===== src/rtl/mem_stage_ctrl.sv =====
// MEM-stage controller: issues data-memory load/store requests over a req/ack
// handshake, stalls upstream while an access is outstanding, and fills MEM/WB.
module mem_stage_ctrl #(
   parameter int XLEN     = 64,
   parameter int MAX_WAIT = 255
) (
   input  logic            clk,
   input  logic            reset,
   input  logic            ex_valid,
   input  logic [XLEN-1:0] ex_result,
   input  logic [XLEN-1:0] ex_writedata,
   input  logic [4:0]      ex_rd,
   input  logic            ex_memread,
   input  logic            ex_memwrite,
   input  logic            ex_memtoreg,
   input  logic            ex_regwrite,
   output logic            mem_stall,
   output logic            dmem_req,
   output logic            dmem_we,
   output logic [XLEN-1:0] dmem_addr,
   output logic [XLEN-1:0] dmem_wdata,
   input  logic            dmem_ack,
   input  logic [XLEN-1:0] dmem_rdata,
   output logic            wb_valid,
   output logic [XLEN-1:0] wb_aluresult,
   output logic [XLEN-1:0] wb_readdata,
   output logic [4:0]      wb_rd,
   output logic            wb_memtoreg,
   output logic            wb_regwrite,
   output logic            mem_timeout
);

   typedef enum logic {
      IDLE = 1'b0,
      BUSY = 1'b1
   } state_t;

   localparam logic [7:0] LAST_WAIT = 8'(MAX_WAIT - 1);

   state_t          state_q, state_d;
   logic [7:0]      cnt_q, cnt_d;
   logic [XLEN-1:0] addr_q, addr_d;
   logic [XLEN-1:0] wdata_q, wdata_d;
   logic            we_q, we_d;
   logic [4:0]      rd_q, rd_d;
   logic            memtoreg_q, memtoreg_d;
   logic            regwrite_q, regwrite_d;

   logic            wb_valid_q, wb_valid_d;
   logic [XLEN-1:0] wb_aluresult_q, wb_aluresult_d;
   logic [XLEN-1:0] wb_readdata_q, wb_readdata_d;
   logic [4:0]      wb_rd_q, wb_rd_d;
   logic            wb_memtoreg_q, wb_memtoreg_d;
   logic            wb_regwrite_q, wb_regwrite_d;
   logic            timeout_q, timeout_d;

   logic            memop;
   logic            busy_ack;
   logic            busy_expire;

   assign memop       = ex_valid & (ex_memread | ex_memwrite);
   assign busy_ack    = (state_q == BUSY) & dmem_ack;
   assign busy_expire = (state_q == BUSY) & ~dmem_ack & (cnt_q == LAST_WAIT);

   always_comb begin
      state_d        = state_q;
      cnt_d          = cnt_q;
      addr_d         = addr_q;
      wdata_d        = wdata_q;
      we_d           = we_q;
      rd_d           = rd_q;
      memtoreg_d     = memtoreg_q;
      regwrite_d     = regwrite_q;
      timeout_d      = timeout_q;
      // MEM/WB takes a bubble unless an entry retires this cycle.
      wb_valid_d     = 1'b0;
      wb_aluresult_d = '0;
      wb_readdata_d  = '0;
      wb_rd_d        = '0;
      wb_memtoreg_d  = 1'b0;
      wb_regwrite_d  = 1'b0;

      case (state_q)
         IDLE: begin
            if (memop) begin
               addr_d     = ex_result;
               wdata_d    = ex_writedata;
               we_d       = ex_memwrite;
               rd_d       = ex_rd;
               memtoreg_d = ex_memtoreg;
               regwrite_d = ex_regwrite;
               cnt_d      = '0;
               state_d    = BUSY;
            end else if (ex_valid) begin
               wb_valid_d     = 1'b1;
               wb_aluresult_d = ex_result;
               wb_rd_d        = ex_rd;
               wb_memtoreg_d  = ex_memtoreg;
               wb_regwrite_d  = ex_regwrite;
            end
         end
         BUSY: begin
            if (dmem_ack) begin
               wb_valid_d     = 1'b1;
               wb_aluresult_d = addr_q;
               wb_readdata_d  = we_q ? '0 : dmem_rdata;
               wb_rd_d        = rd_q;
               wb_memtoreg_d  = memtoreg_q;
               wb_regwrite_d  = regwrite_q;
               state_d        = IDLE;
            end else if (cnt_q == LAST_WAIT) begin
               timeout_d = 1'b1;
               state_d   = IDLE;
            end else begin
               cnt_d = cnt_q + 8'd1;
            end
         end
         default: state_d = IDLE;
      endcase
   end

   always_ff @(posedge clk) begin
      if (!reset) begin
         state_q        <= IDLE;
         cnt_q          <= '0;
         addr_q         <= '0;
         wdata_q        <= '0;
         we_q           <= 1'b0;
         rd_q           <= '0;
         memtoreg_q     <= 1'b0;
         regwrite_q     <= 1'b0;
         timeout_q      <= 1'b0;
         wb_valid_q     <= 1'b0;
         wb_aluresult_q <= '0;
         wb_readdata_q  <= '0;
         wb_rd_q        <= '0;
         wb_memtoreg_q  <= 1'b0;
         wb_regwrite_q  <= 1'b0;
      end else begin
         state_q        <= state_d;
         cnt_q          <= cnt_d;
         addr_q         <= addr_d;
         wdata_q        <= wdata_d;
         we_q           <= we_d;
         rd_q           <= rd_d;
         memtoreg_q     <= memtoreg_d;
         regwrite_q     <= regwrite_d;
         timeout_q      <= timeout_d;
         wb_valid_q     <= wb_valid_d;
         wb_aluresult_q <= wb_aluresult_d;
         wb_readdata_q  <= wb_readdata_d;
         wb_rd_q        <= wb_rd_d;
         wb_memtoreg_q  <= wb_memtoreg_d;
         wb_regwrite_q  <= wb_regwrite_d;
      end
   end

   // The ack and expiry cycles release the stall so EX/MEM advances at that edge.
   assign mem_stall = reset & (((state_q == IDLE) & memop) |
                               ((state_q == BUSY) & ~busy_ack & ~busy_expire));
   assign dmem_req  = reset & (state_q == BUSY);

   assign dmem_we      = we_q;
   assign dmem_addr    = addr_q;
   assign dmem_wdata   = wdata_q;
   assign wb_valid     = wb_valid_q;
   assign wb_aluresult = wb_aluresult_q;
   assign wb_readdata  = wb_readdata_q;
   assign wb_rd        = wb_rd_q;
   assign wb_memtoreg  = wb_memtoreg_q;
   assign wb_regwrite  = wb_regwrite_q;
   assign mem_timeout  = timeout_q;

endmodule


===== config.mk =====
export PLATFORM = asap7
export DESIGN_NAME = mem_stage_ctrl
export DESIGN_NICKNAME = d
export VERILOG_FILES = /design/src/rtl/mem_stage_ctrl.sv
export SDC_FILE = /design/constraint.sdc
export NUM_CORES = 1
export LEC_CHECK = 0
export BUFFER_PORTS_ARGS = -buffer_cell BUFx2_ASAP7_75t_R
export CAP_MARGIN = 20
export CORE_MARGIN = 1
export CORE_UTILIZATION = 44
export CORNER = BC
export CTS_CLUSTER_SIZE = 8
export DETAILED_ROUTE_END_ITERATION = 7
export PLACE_DENSITY = 0.73
export SYNTH_ARGS = -nofsm -noshare
export SYNTH_HDL_FRONTEND = slang
export SYNTH_SLANG_ARGS = --single-unit
export TNS_END_PERCENT = 10

===== constraint.sdc =====
# times in ps, capacitances in fF
create_clock -name clk -period 355 [get_ports clk]
set_input_delay 53.25 -clock clk [delete_from_list [all_inputs] [get_ports clk]]
set_output_delay 53.25 -clock clk [all_outputs]
set_load 2 [all_outputs]

==> key figures, run 1 <==
Clock network
  • Total clock sinks: 282
  • H-tree depth: 2
  • Clk Tree Root Cell: BUFx4
  • CTS tree: built
  • Cts repair resizes: 0
  • Bufs on Longest Clock Path: 3
  • Post-CTS Setup Inserts: 0
  • Worst-path clk slew: 11 ps
  • Num CTS Buffers: 41
  • Worst-Skew Late Latency: 71 ps

Floorplanning
  • Die W: 20.7 um
  • Initial Utilization: 44.4%
  • Std-Cell Rows: 69
  • Placeable Area: 348 sq um
  • Ports: 473
  • Die Span Y: 20.7 um
  • Full die area: 430 sq um

Pwr
  • Leak: 129 nW
  • Pwr Total: 2.71 mW
  • PD cells: 13000 mW/mm^2
  • Max rail drop VDD: 3830 uV

Logic synthesis
  • Yosys warning count: 1
  • Ys flop type: DFFHQNx1
  • Share of flip-flops with an asynchronous set or reset: 0%
  • Netlist cell types: 27
  • Area contributors post-synth: DFFHQNx1 53%, OA211x2 10%, INVx1 8.1%
  • Syn nets: 1386
  • Leading area contributor after synthesis: DFFHQNx1
  • Synth Instances: 1181
  • Post-synthesis area per instance: 0.131 sq um
  • Synth top area share: 53.2%
  • Most instantiated cells after synthesis: 285 x INVx1, 282 x DFFHQNx1, 141 x AND2x2
  • Post-Syn Area: 155 sq um
  • Synth Register Bits: 282
  • Count leader, synth: INVx1
  • Register area share after synthesis: 53.2%

Cells and area
  • Sequential cell area: 82.2 sq um
  • Area Growth Syn to Fin: 35.0%
  • Layout Nets: 2012
  • Fillers: 1685
  • Ratio of cells with drive above 1 in the final layout: 55.5%
  • Antenna diodes: 0
  • Post-Layout Cell Count: 1947
  • Area of the multi-input gates: 53.3 sq um

Detailed routing
  • DRT M2 WL: 1.33 mm
  • M4 routed WL: 527 um
  • Via count: 12.7k
  • Initial DRC Count: 357
  • DRC: 0
  • First-pass DRT Iterations: 4
  • Via density: 6.54
  • Routed Antenna Nets: 0
  • M3 Routed Length: 1.88 mm
  • Avg WL per Cell: 2.08 um
  • Detailed-route wire length: 4.05 mm

Global route
  • Vias in the first global route: 11.9k
  • All-layer global routing usage: 10.9%
  • Largest net degree at the start of global routing: 173
  • Grt total ovfl: 0
  • First-pass GRT wire length: 6.11 mm

STA
  • Max_slew headroom: -27.5%
  • Worst Max-Slew Pin Slew: 408 ps
  • Final setup vio count: 0
  • Crit share post-route: 96.9%
  • Crit path time final: 344 ps
  • Slew Limit Fails: 67
  • Setup TNS: 0 ps
  • RSZ-0062 raised after global routing: false
  • Final WS setup: 10.9 ps
  • Max Clock Freq: 2910 MHz
  • Final hold vios: 0
  • Clock Skew: 5.44 ps

Placed design
  • Pre-CTS setup slack: 114 ps
  • Placed Instances: 1718
  • IO buf count: 472
  • Post-DP HPWL: 2.74 mm
  • GPL Wtd Cong: 0.581

Run
  • Max-cap violations: 0

Worst hold path
  • Min-delay src: ex_result[54]
  • End of the worst hold path: dmem_addr[54]$_SDFFE_PN0P_
  • Worst Hold Depth: 2
  • Worst hold-check path type: input port to register

Worst setup path
  • Slowest stage delay, CP: 78 ps
  • Data arrival, critical path: 409 ps
  • Worst R2R Setup Slack: 11 ps
  • Req. time, crit path: 420 ps
  • Critical path type: register to register
  • CP Launch Type: register
  • Reg2Reg Depth: 4
  • FF-to-FF Start: state_q$_SDFF_PN0_
  • Reg2reg end: dmem_addr[18]$_SDFFE_PN0P_
  • Chain of cells forming the critical path: AND2x2 -> OAI21x1 -> BUFx24 -> OA211x2
  • Max Fanout on Critical Path: 172
  • CP Capture Type: register
  • CP max-delay cell: OA211x2

Run status
  • Failing checks: slew limit
  • Status: complete, but fails checks
worst max-delay path by stage:
stage,start,endpoint,slack [ps],depth (start not counted)
2_1_floorplan,ex_valid,mem_stall,165,5
3_3_place_gp,dmem_ack,wb_readdata[32]$_SDFF_PP0_,117,5
3_5_place_dp,dmem_ack,wb_readdata[32]$_SDFF_PP0_,114,5
4_1_cts,state_q$_SDFF_PN0_,dmem_req,53,4
5_1_grt,state_q$_SDFF_PN0_,dmem_req,46,4
6_report,state_q$_SDFF_PN0_,dmem_addr[18]$_SDFFE_PN0P_,11,4
cells in the final DEF (no fill, tap or decap):
cell / instances
AO221x2: 1
NOR2x1: 3
AOI21x1: 1
AND4x2: 2
AND5x2: 1
OAI21x1: 5
OR4x1: 5
INVx3: 1
NAND3x1: 1
OA21x2: 6
AND3x2: 1
OR2x2: 4
BUFx4: 5
OA211x2: 135
BUFx24: 1
AND2x2: 141
NOR2x2: 1
AO21x1: 5
INVx5: 1
BUFx6f: 2
DFFHQNx1: 282
AO22x1: 1
AND4x1: 2
OR5x1: 1
OR3x1: 3
AO32x1: 71
BUFx2: 655
BUFx8: 38
NAND2x1: 135
BUFx3: 9
INVx1: 285
AND3x1: 5
sequential cells by signal, indices dropped and copies added (netlist names), 5 cells and up:
register and flops:
dmem_addr 64, dmem_wdata 64, wb_aluresult 64, wb_readdata 64
cnt_q 8, rd_q 5, wb_rd 5
kinds of logic after synthesis:
family                 after synthesis  share of synthesized area, %
AND/OR/NAND/NOR                    305                          17.6
AO/OA/AOI/OAI                      225                          16.9
buffers and inverters              369                          12.3
flip-flops                         282                          53.2
routing by layer:
metal | global-route usage [%] | up-vias | part of all wire [%]
M1 | - | 4965 | -
M2 | 21.6 | 6442 | 33
M3 | 21.5 | 1012 | 46
M4 | 4.91 | 317 | 13
M5 | 5.80 | 2 | 7.5
M6 | 0 | 0 | 0
M7 | 0 | - | 0
critical path, delay by kind of cell (launching register included):
family / cells / cell delay, ps
compound gates: 2 / 99
flops: 1 / 51
buf+inv: 1 / 33
simple gates: 1 / 23
stage by stage:
stage                     util (%)  hold slack (ps)  area (sq um)
after global routing          59.9            0.114           209
final                         59.9             4.70           209
after floorplan                  -             44.6           155
after global placement        54.0             46.4           188
after detailed placement      54.0             46.0           188
after CTS                     58.5          0.00346           204
report_power, final:
group | switching (mW) | total, mW | internal (mW)
sequential | 0.0407 | 1.33 | 1.29
combinational | 0.205 | 0.449 | 0.244
clock | 0.415 | 0.933 | 0.518
total | 0.661 | 2.71 | 2.05
layout make-up:
type	instances	area share [%]
Clock buffer	43	3.43
Timing Repair Buffer	667	23.6
Inverter	285	5.98
Clock inverter	2	0.0839
Sequential cell	282	39.4
Multi-Input combinational cell	530	25.5
Tap cell	138	1.93
what timing repair did:
action | 4_1_cts | 5_1_grt
endpoints found under the hold margin | 115 | 69
endpoints found under the setup margin | 0 | 0
hold buffers | 115 | 69
No activity file was read; power rests on OpenSTA's default activity.
==> run 2: changes to the inputs <==
--- a/config.mk
+++ b/config.mk
@@ -12,7 +12,7 @@
 export CORNER = BC
 export CTS_CLUSTER_SIZE = 8
 export DETAILED_ROUTE_END_ITERATION = 7
-export PLACE_DENSITY = 0.73
+export PLACE_DENSITY = 0.76
 export SYNTH_ARGS = -nofsm -noshare
 export SYNTH_HDL_FRONTEND = slang
 export SYNTH_SLANG_ARGS = --single-unit
==> constraint.sdc (replaced) <==
# times in ps, capacitances in fF
create_clock -name clk -period 290 [get_ports clk]
set_input_delay 43.5 -clock clk [delete_from_list [all_inputs] [get_ports clk]]
set_output_delay 43.5 -clock clk [all_outputs]
set_load 2 [all_outputs]
==> run 2 against run 1 <==
Compared with the run above:
- the flow now finishes without violations
- global-route usage increased by 0.60 points
- die area did not move
- clock skew down 1.0 ps
- critical path type is now register to primary output
==> key figures, run 2 (synthesis gave the netlist of run 1 again) <==
Worst hold path
  • Worst Hold Depth: 3
  • Min-delay src: ex_result[43]
  • Worst hold-check path type: input port to register
  • End of the worst hold path: dmem_addr[43]$_SDFFE_PN0P_

Placed design
  • Post-DP HPWL: 2.71 mm
  • Post-DP Area: 188 sq um
  • Placed Instances: 1718
  • IO buf count: 472
  • GPL Wtd Cong: 0.567

Cells and area
  • Ratio of cells with drive above 1 in the final layout: 57.7%
  • Antenna diodes: 0
  • Commonest non-fill, non-tap cell in the layout: BUFx2
  • Most frequent cells in the layout: 749 x BUFx2, 285 x INVx1, 282 x DFFHQNx1
  • Area Growth Syn to Fin: 39.9%
  • Fin area: 216 sq um
  • Layout Nets: 2105
  • Post-Layout Cell Count: 2041

Clock network
  • Num CTS Buffers: 41
  • Worst-path clk slew: 11 ps
  • CTS tree: built
  • Clk Tree Root Cell: BUFx4
  • Worst-Skew Late Latency: 71 ps
  • Bufs on Longest Clock Path: 3
  • Total clock sinks: 282
  • H-tree depth: 2
  • Post-CTS Setup Inserts: 0

STA
  • Max Clock Freq: 3650 MHz
  • Final hold vios: 0
  • Setup TNS: 0 ps
  • Slew Limit Fails: 0
  • Max_slew headroom: 32.9%
  • Crit path time final: 274 ps
  • RSZ-0062 raised after global routing: false
  • Crit share post-route: 94.5%
  • Final setup vio count: 0
  • Worst Max-Slew Pin Slew: 215 ps
  • Clock Skew: 4.39 ps

Worst setup path
  • Data arrival, critical path: 231 ps
  • CP Capture Type: primary output
  • Max Fanout on Critical Path: 10
  • Req. time, crit path: 247 ps
  • CP Launch Type: register
  • Critical path type: register to primary output
  • Reg2reg end: dmem_addr[25]$_SDFFE_PN0P_
  • Worst R2R Setup Slack: 24 ps
  • FF-to-FF Start: state_q$_SDFF_PN0_
  • Reg2Reg Depth: 5

Floorplanning
  • Std-Cell Rows: 69
  • Initial Utilization: 44.4%
  • Full die area: 430 sq um
  • Placeable Area: 348 sq um
  • Die W: 20.7 um
  • Ports: 473
  • Die Span Y: 20.7 um

Detailed routing
  • DRC: 0
  • Via density: 6.46
  • First-pass DRT Iterations: 4
  • Via count: 13.2k
  • Avg WL per Cell: 2.09 um
  • Initial DRC Count: 306
  • Routed Antenna Nets: 0
  • Detailed-route wire length: 4.26 mm

Pwr
  • Leak: 134 nW
  • Max rail drop VDD: 4650 uV
  • PD cells: 15700 mW/mm^2

Global route
  • Grt total ovfl: 0
  • All-layer global routing usage: 11.5%
  • Vias in the first global route: 12.9k
  • Largest net degree at the start of global routing: 79
  • First-pass GRT wire length: 6.47 mm

Run
  • Max-cap violations: 0

Run status
  • Status: finished, final reports clean
==> run 2: changes by cell type in the layout (fill, tap and decap cells not counted), sizes merged <==
cell	before	now
INV	287	286
BUF	710	805
==> run 2: metrics by stage <==
step           setup slack (ps)  utilization (%)  hold WS [ps]  total power, mW
5_1_grt                    3.09             62.1        0.0258             3.47
4_1_cts                    11.7             61.8         0.406             3.38
2_1_floorplan               114                -          44.6             1.97
3_3_place_gp               60.5             54.1          46.1             2.13
6_report                   15.8             62.1          4.94             3.39
3_5_place_dp               65.6             54.1          46.3             2.14
==> run 2: final cells by class <==
class | instances | area, sq um
clock buffers | 45 | 7.67
clock inverters | 1 | 0.0729
fillers | 1474 | 132
inverters | 285 | 12.5
multi-input cells | 530 | 53.3
flip-flops and latches | 282 | 82.2
well taps | 138 | 4.02
repair buffers | 760 | 56.3
==> run 2: worst max-delay path by stage <==
stage                             startpoint                     endpoint  slack, ps
after floorplan           state_q$_SDFF_PN0_                    mem_stall        114
after global placement              ex_valid   dmem_addr[27]$_SDFFE_PN0P_         60
after detailed placement            ex_valid  dmem_wdata[63]$_SDFFE_PN0P_         66
after CTS                 state_q$_SDFF_PN0_                    mem_stall         12
after global routing      state_q$_SDFF_PN0_                    mem_stall          3
final                     state_q$_SDFF_PN0_                    mem_stall         16
==> run 2: what timing repair did <==
| action | in CTS | in global routing |
|---|---|---|
| gates resized for setup | 0 | 0 |
| hold buffers | 266 | 11 |
| endpoints found under the hold margin | 271 | 11 |
==> run 2: routing by layer <==
metal | routed length (um) | track usage (%)
M7 | 5 | 0.117
M3 | 2070 | 24.3
M2 | 1380 | 22.7
M4 | 535 | 4.85
M6 | 0 | 0
M5 | 263 | 4.34
==> run 2: power by group <==
group | total [mW] | internal, mW | switching (mW) | leakage [nW]
logic | 0.570 | 0.310 | 0.260 | 81.5
clock network | 1.19 | 0.682 | 0.509 | 6.71
registers | 1.62 | 1.57 | 0.0509 | 46.0
total | 3.39 | 2.57 | 0.821 | 134
==> run 2: critical path, stage by stage, from the launching register on <==
cell and delay [ps]:
DFFHQNx1 48, AND2x2 26, OAI21x1 21, OAI21x1 25, AND2x2 20, BUFx2 16
==> run 3: changes to the inputs <==
--- a/config.mk
+++ b/config.mk
@@ -7,7 +7,7 @@
 export LEC_CHECK = 0
 export BUFFER_PORTS_ARGS = -buffer_cell BUFx2_ASAP7_75t_R
 export CAP_MARGIN = 20
-export CORE_MARGIN = 1
+export CORE_MARGIN = 1.5
 export CORE_UTILIZATION = 44
 export CORNER = BC
 export CTS_CLUSTER_SIZE = 8
==> constraint.sdc (replaced) <==
# times in ps, capacitances in fF
create_clock -name clk -period 290 [get_ports clk]
set_input_delay 14.5 -clock clk [delete_from_list [all_inputs] [get_ports clk]]
set_output_delay 14.5 -clock clk [all_outputs]
set_load 2 [all_outputs]
==> run 3 against run 2 <==
Compared with the run above:
- the run now ends with hold timing unresolved
- critical path type unchanged
- worst setup slack better by 0.51 ps
- fmax is 0.19% higher
- via count is 27% higher
- die area is 9.9% higher
- register-to-register slack better by 19 ps
- wire length is 45% higher
- count of clock-buffer cells in the layout is 2 lower
- final cell count is 25% higher
==> key figures, run 3 (synthesis gave the netlist of run 1 again) <==
Floorplanning
  • Full die area: 473 sq um
  • Die W: 21.7 um
  • Initial Utilization: 45.0%
  • Ports: 473
  • Placeable Area: 343 sq um
  • Die Span Y: 21.7 um
  • Std-Cell Rows: 68

STA
  • RSZ-0062 raised after global routing: false
  • Max Clock Freq: 3650 MHz
  • Slew Limit Fails: 0
  • Final WS setup: 16.3 ps
  • Max_slew headroom: 42.0%
  • Final setup vio count: 0
  • Crit share post-route: 94.4%
  • Clock Skew: 4.33 ps
  • Final hold vios: 1
  • Worst Max-Slew Pin Slew: 186 ps
  • Crit path time final: 274 ps
  • Worst Hold Slack: -17.2 ps
  • Setup TNS: 0 ps

Run status
  • Status: complete, but fails checks
  • Failing checks: hold timing

Cells and area
  • Layout Nets: 2615
  • Area Growth Syn to Fin: 63.7%
  • Post-Layout Cell Count: 2547
  • Antenna diodes: 0
  • Most frequent cells in the layout: 1250 x BUFx2, 285 x INVx1, 282 x DFFHQNx1
  • Ratio of cells with drive above 1 in the final layout: 66.6%
  • Commonest non-fill, non-tap cell in the layout: BUFx2
  • Final Util: 73.7%
  • Fillers: 1154

Detailed routing
  • Routed Antenna Nets: 0
  • DRC: 0
  • First-pass DRT Iterations: 4
  • Initial DRC Count: 345
  • Via density: 6.55
  • Avg WL per Cell: 2.42 um
  • Detailed-route wire length: 6.16 mm
  • Via count: 16.7k

Global route
  • Largest net degree at the start of global routing: 81
  • Vias in the first global route: 13.5k
  • All-layer global routing usage: 12.2%
  • First-pass GRT wire length: 7.45 mm
  • Grt total ovfl: 0

Placed design
  • Post-DP HPWL: 3.09 mm
  • GPL Wtd Cong: 0.568
  • Placed Instances: 1723
  • IO buf count: 472
  • Pre-CTS setup slack: 63.2 ps

Run
  • Max-cap violations: 0

Clock network
  • Worst-path clk slew: 11 ps
  • Clk Tree Root Cell: BUFx4
  • Num CTS Buffers: 41
  • CTS tree: built
  • Total clock sinks: 282
  • Worst-Skew Late Latency: 70 ps
  • Bufs on Longest Clock Path: 3
  • H-tree depth: 2

Pwr
  • PD cells: 14100 mW/mm^2
  • Leak: 159 nW
  • Max rail drop VDD: 3930 uV

Worst setup path
  • Max Fanout on Critical Path: 21
  • CP Launch Type: register
  • Critical path type: register to primary output
  • Data arrival, critical path: 259 ps
  • Req. time, crit path: 276 ps
  • CP Capture Type: primary output

Worst hold path
  • Worst hold-check path type: input port to register
-- run 3: cell types whose count changed in the layout (fill, tap and decap cells not counted), sizes merged --
cell  delta
BUF    +508
-- run 3: critical path: stages (launching register included) --
cell and delay [ps]:
DFFHQNx1 48, AND2x2 22, OAI21x1 54, OAI21x1 25, AND2x2 20, BUFx2 16
-- run 3: final cells by class --
type	count	area (sq um)	area share (%)
tap	136	3.97	1.57
inverter	285	12.5	4.93
multi-input combinational	530	53.3	21.1
timing repair buffer	1270	93.4	36.9
sequential	282	82.2	32.5
clock inverter	1	0.102	0.0404
clock buffer	43	7.42	2.93
-- run 3: repair_timing --
action / 4_1_cts / 5_1_grt
hold endpoints to repair: 282 / 279
setup buffers: 0 / 1
resized for setup: 0 / 2
setup endpoints to repair: 0 / 1
hold buffers: 354 / 425
-- run 3: where the power goes --
group / internal, mW / leakage, nW / total [mW] / switching (mW)
sequential: 1.57 / 46.0 / 1.63 / 0.0550
combinational: 0.423 / 106 / 0.749 / 0.326
clock: 0.664 / 6.55 / 1.20 / 0.534
-- run 3: routing by layer --
metal / routed length, um / track usage (%) / vias up
M7: 0 / 0 / -
M6: 0 / 0 / 2
M5: 401 / 5.93 / 2
M4: 929 / 5.83 / 398
M3: 3100 / 24.2 / 1700
M2: 1730 / 23.9 / 8410
M1: - / - / 6170
-- run 3: path summary, 6_finish.rpt --
path / slack, ps / end / cells past startpoint / start
setup / recovery: 16 / mem_stall / 5 / state_q$_SDFF_PN0_
hold / removal: -17 / dmem_we$_SDFFE_PN0P_ / 4 / ex_valid
setup reg to reg: 43 / dmem_addr[60]$_SDFFE_PN0P_ / 6 / state_q$_SDFF_PN0_
hold reg to reg: 47 / mem_timeout$_SDFFE_PN0P_ / 2 / mem_timeout$_SDFFE_PN0P_
-- run 3: through the flow --
stage | total power, mW | instance area, sq um
after floorplan | 1.97 | 155
after global placement | 2.14 | 188
after detailed placement | 2.14 | 188
after CTS | 3.39 | 222
after global routing | 3.65 | 253
final | 3.57 | 253
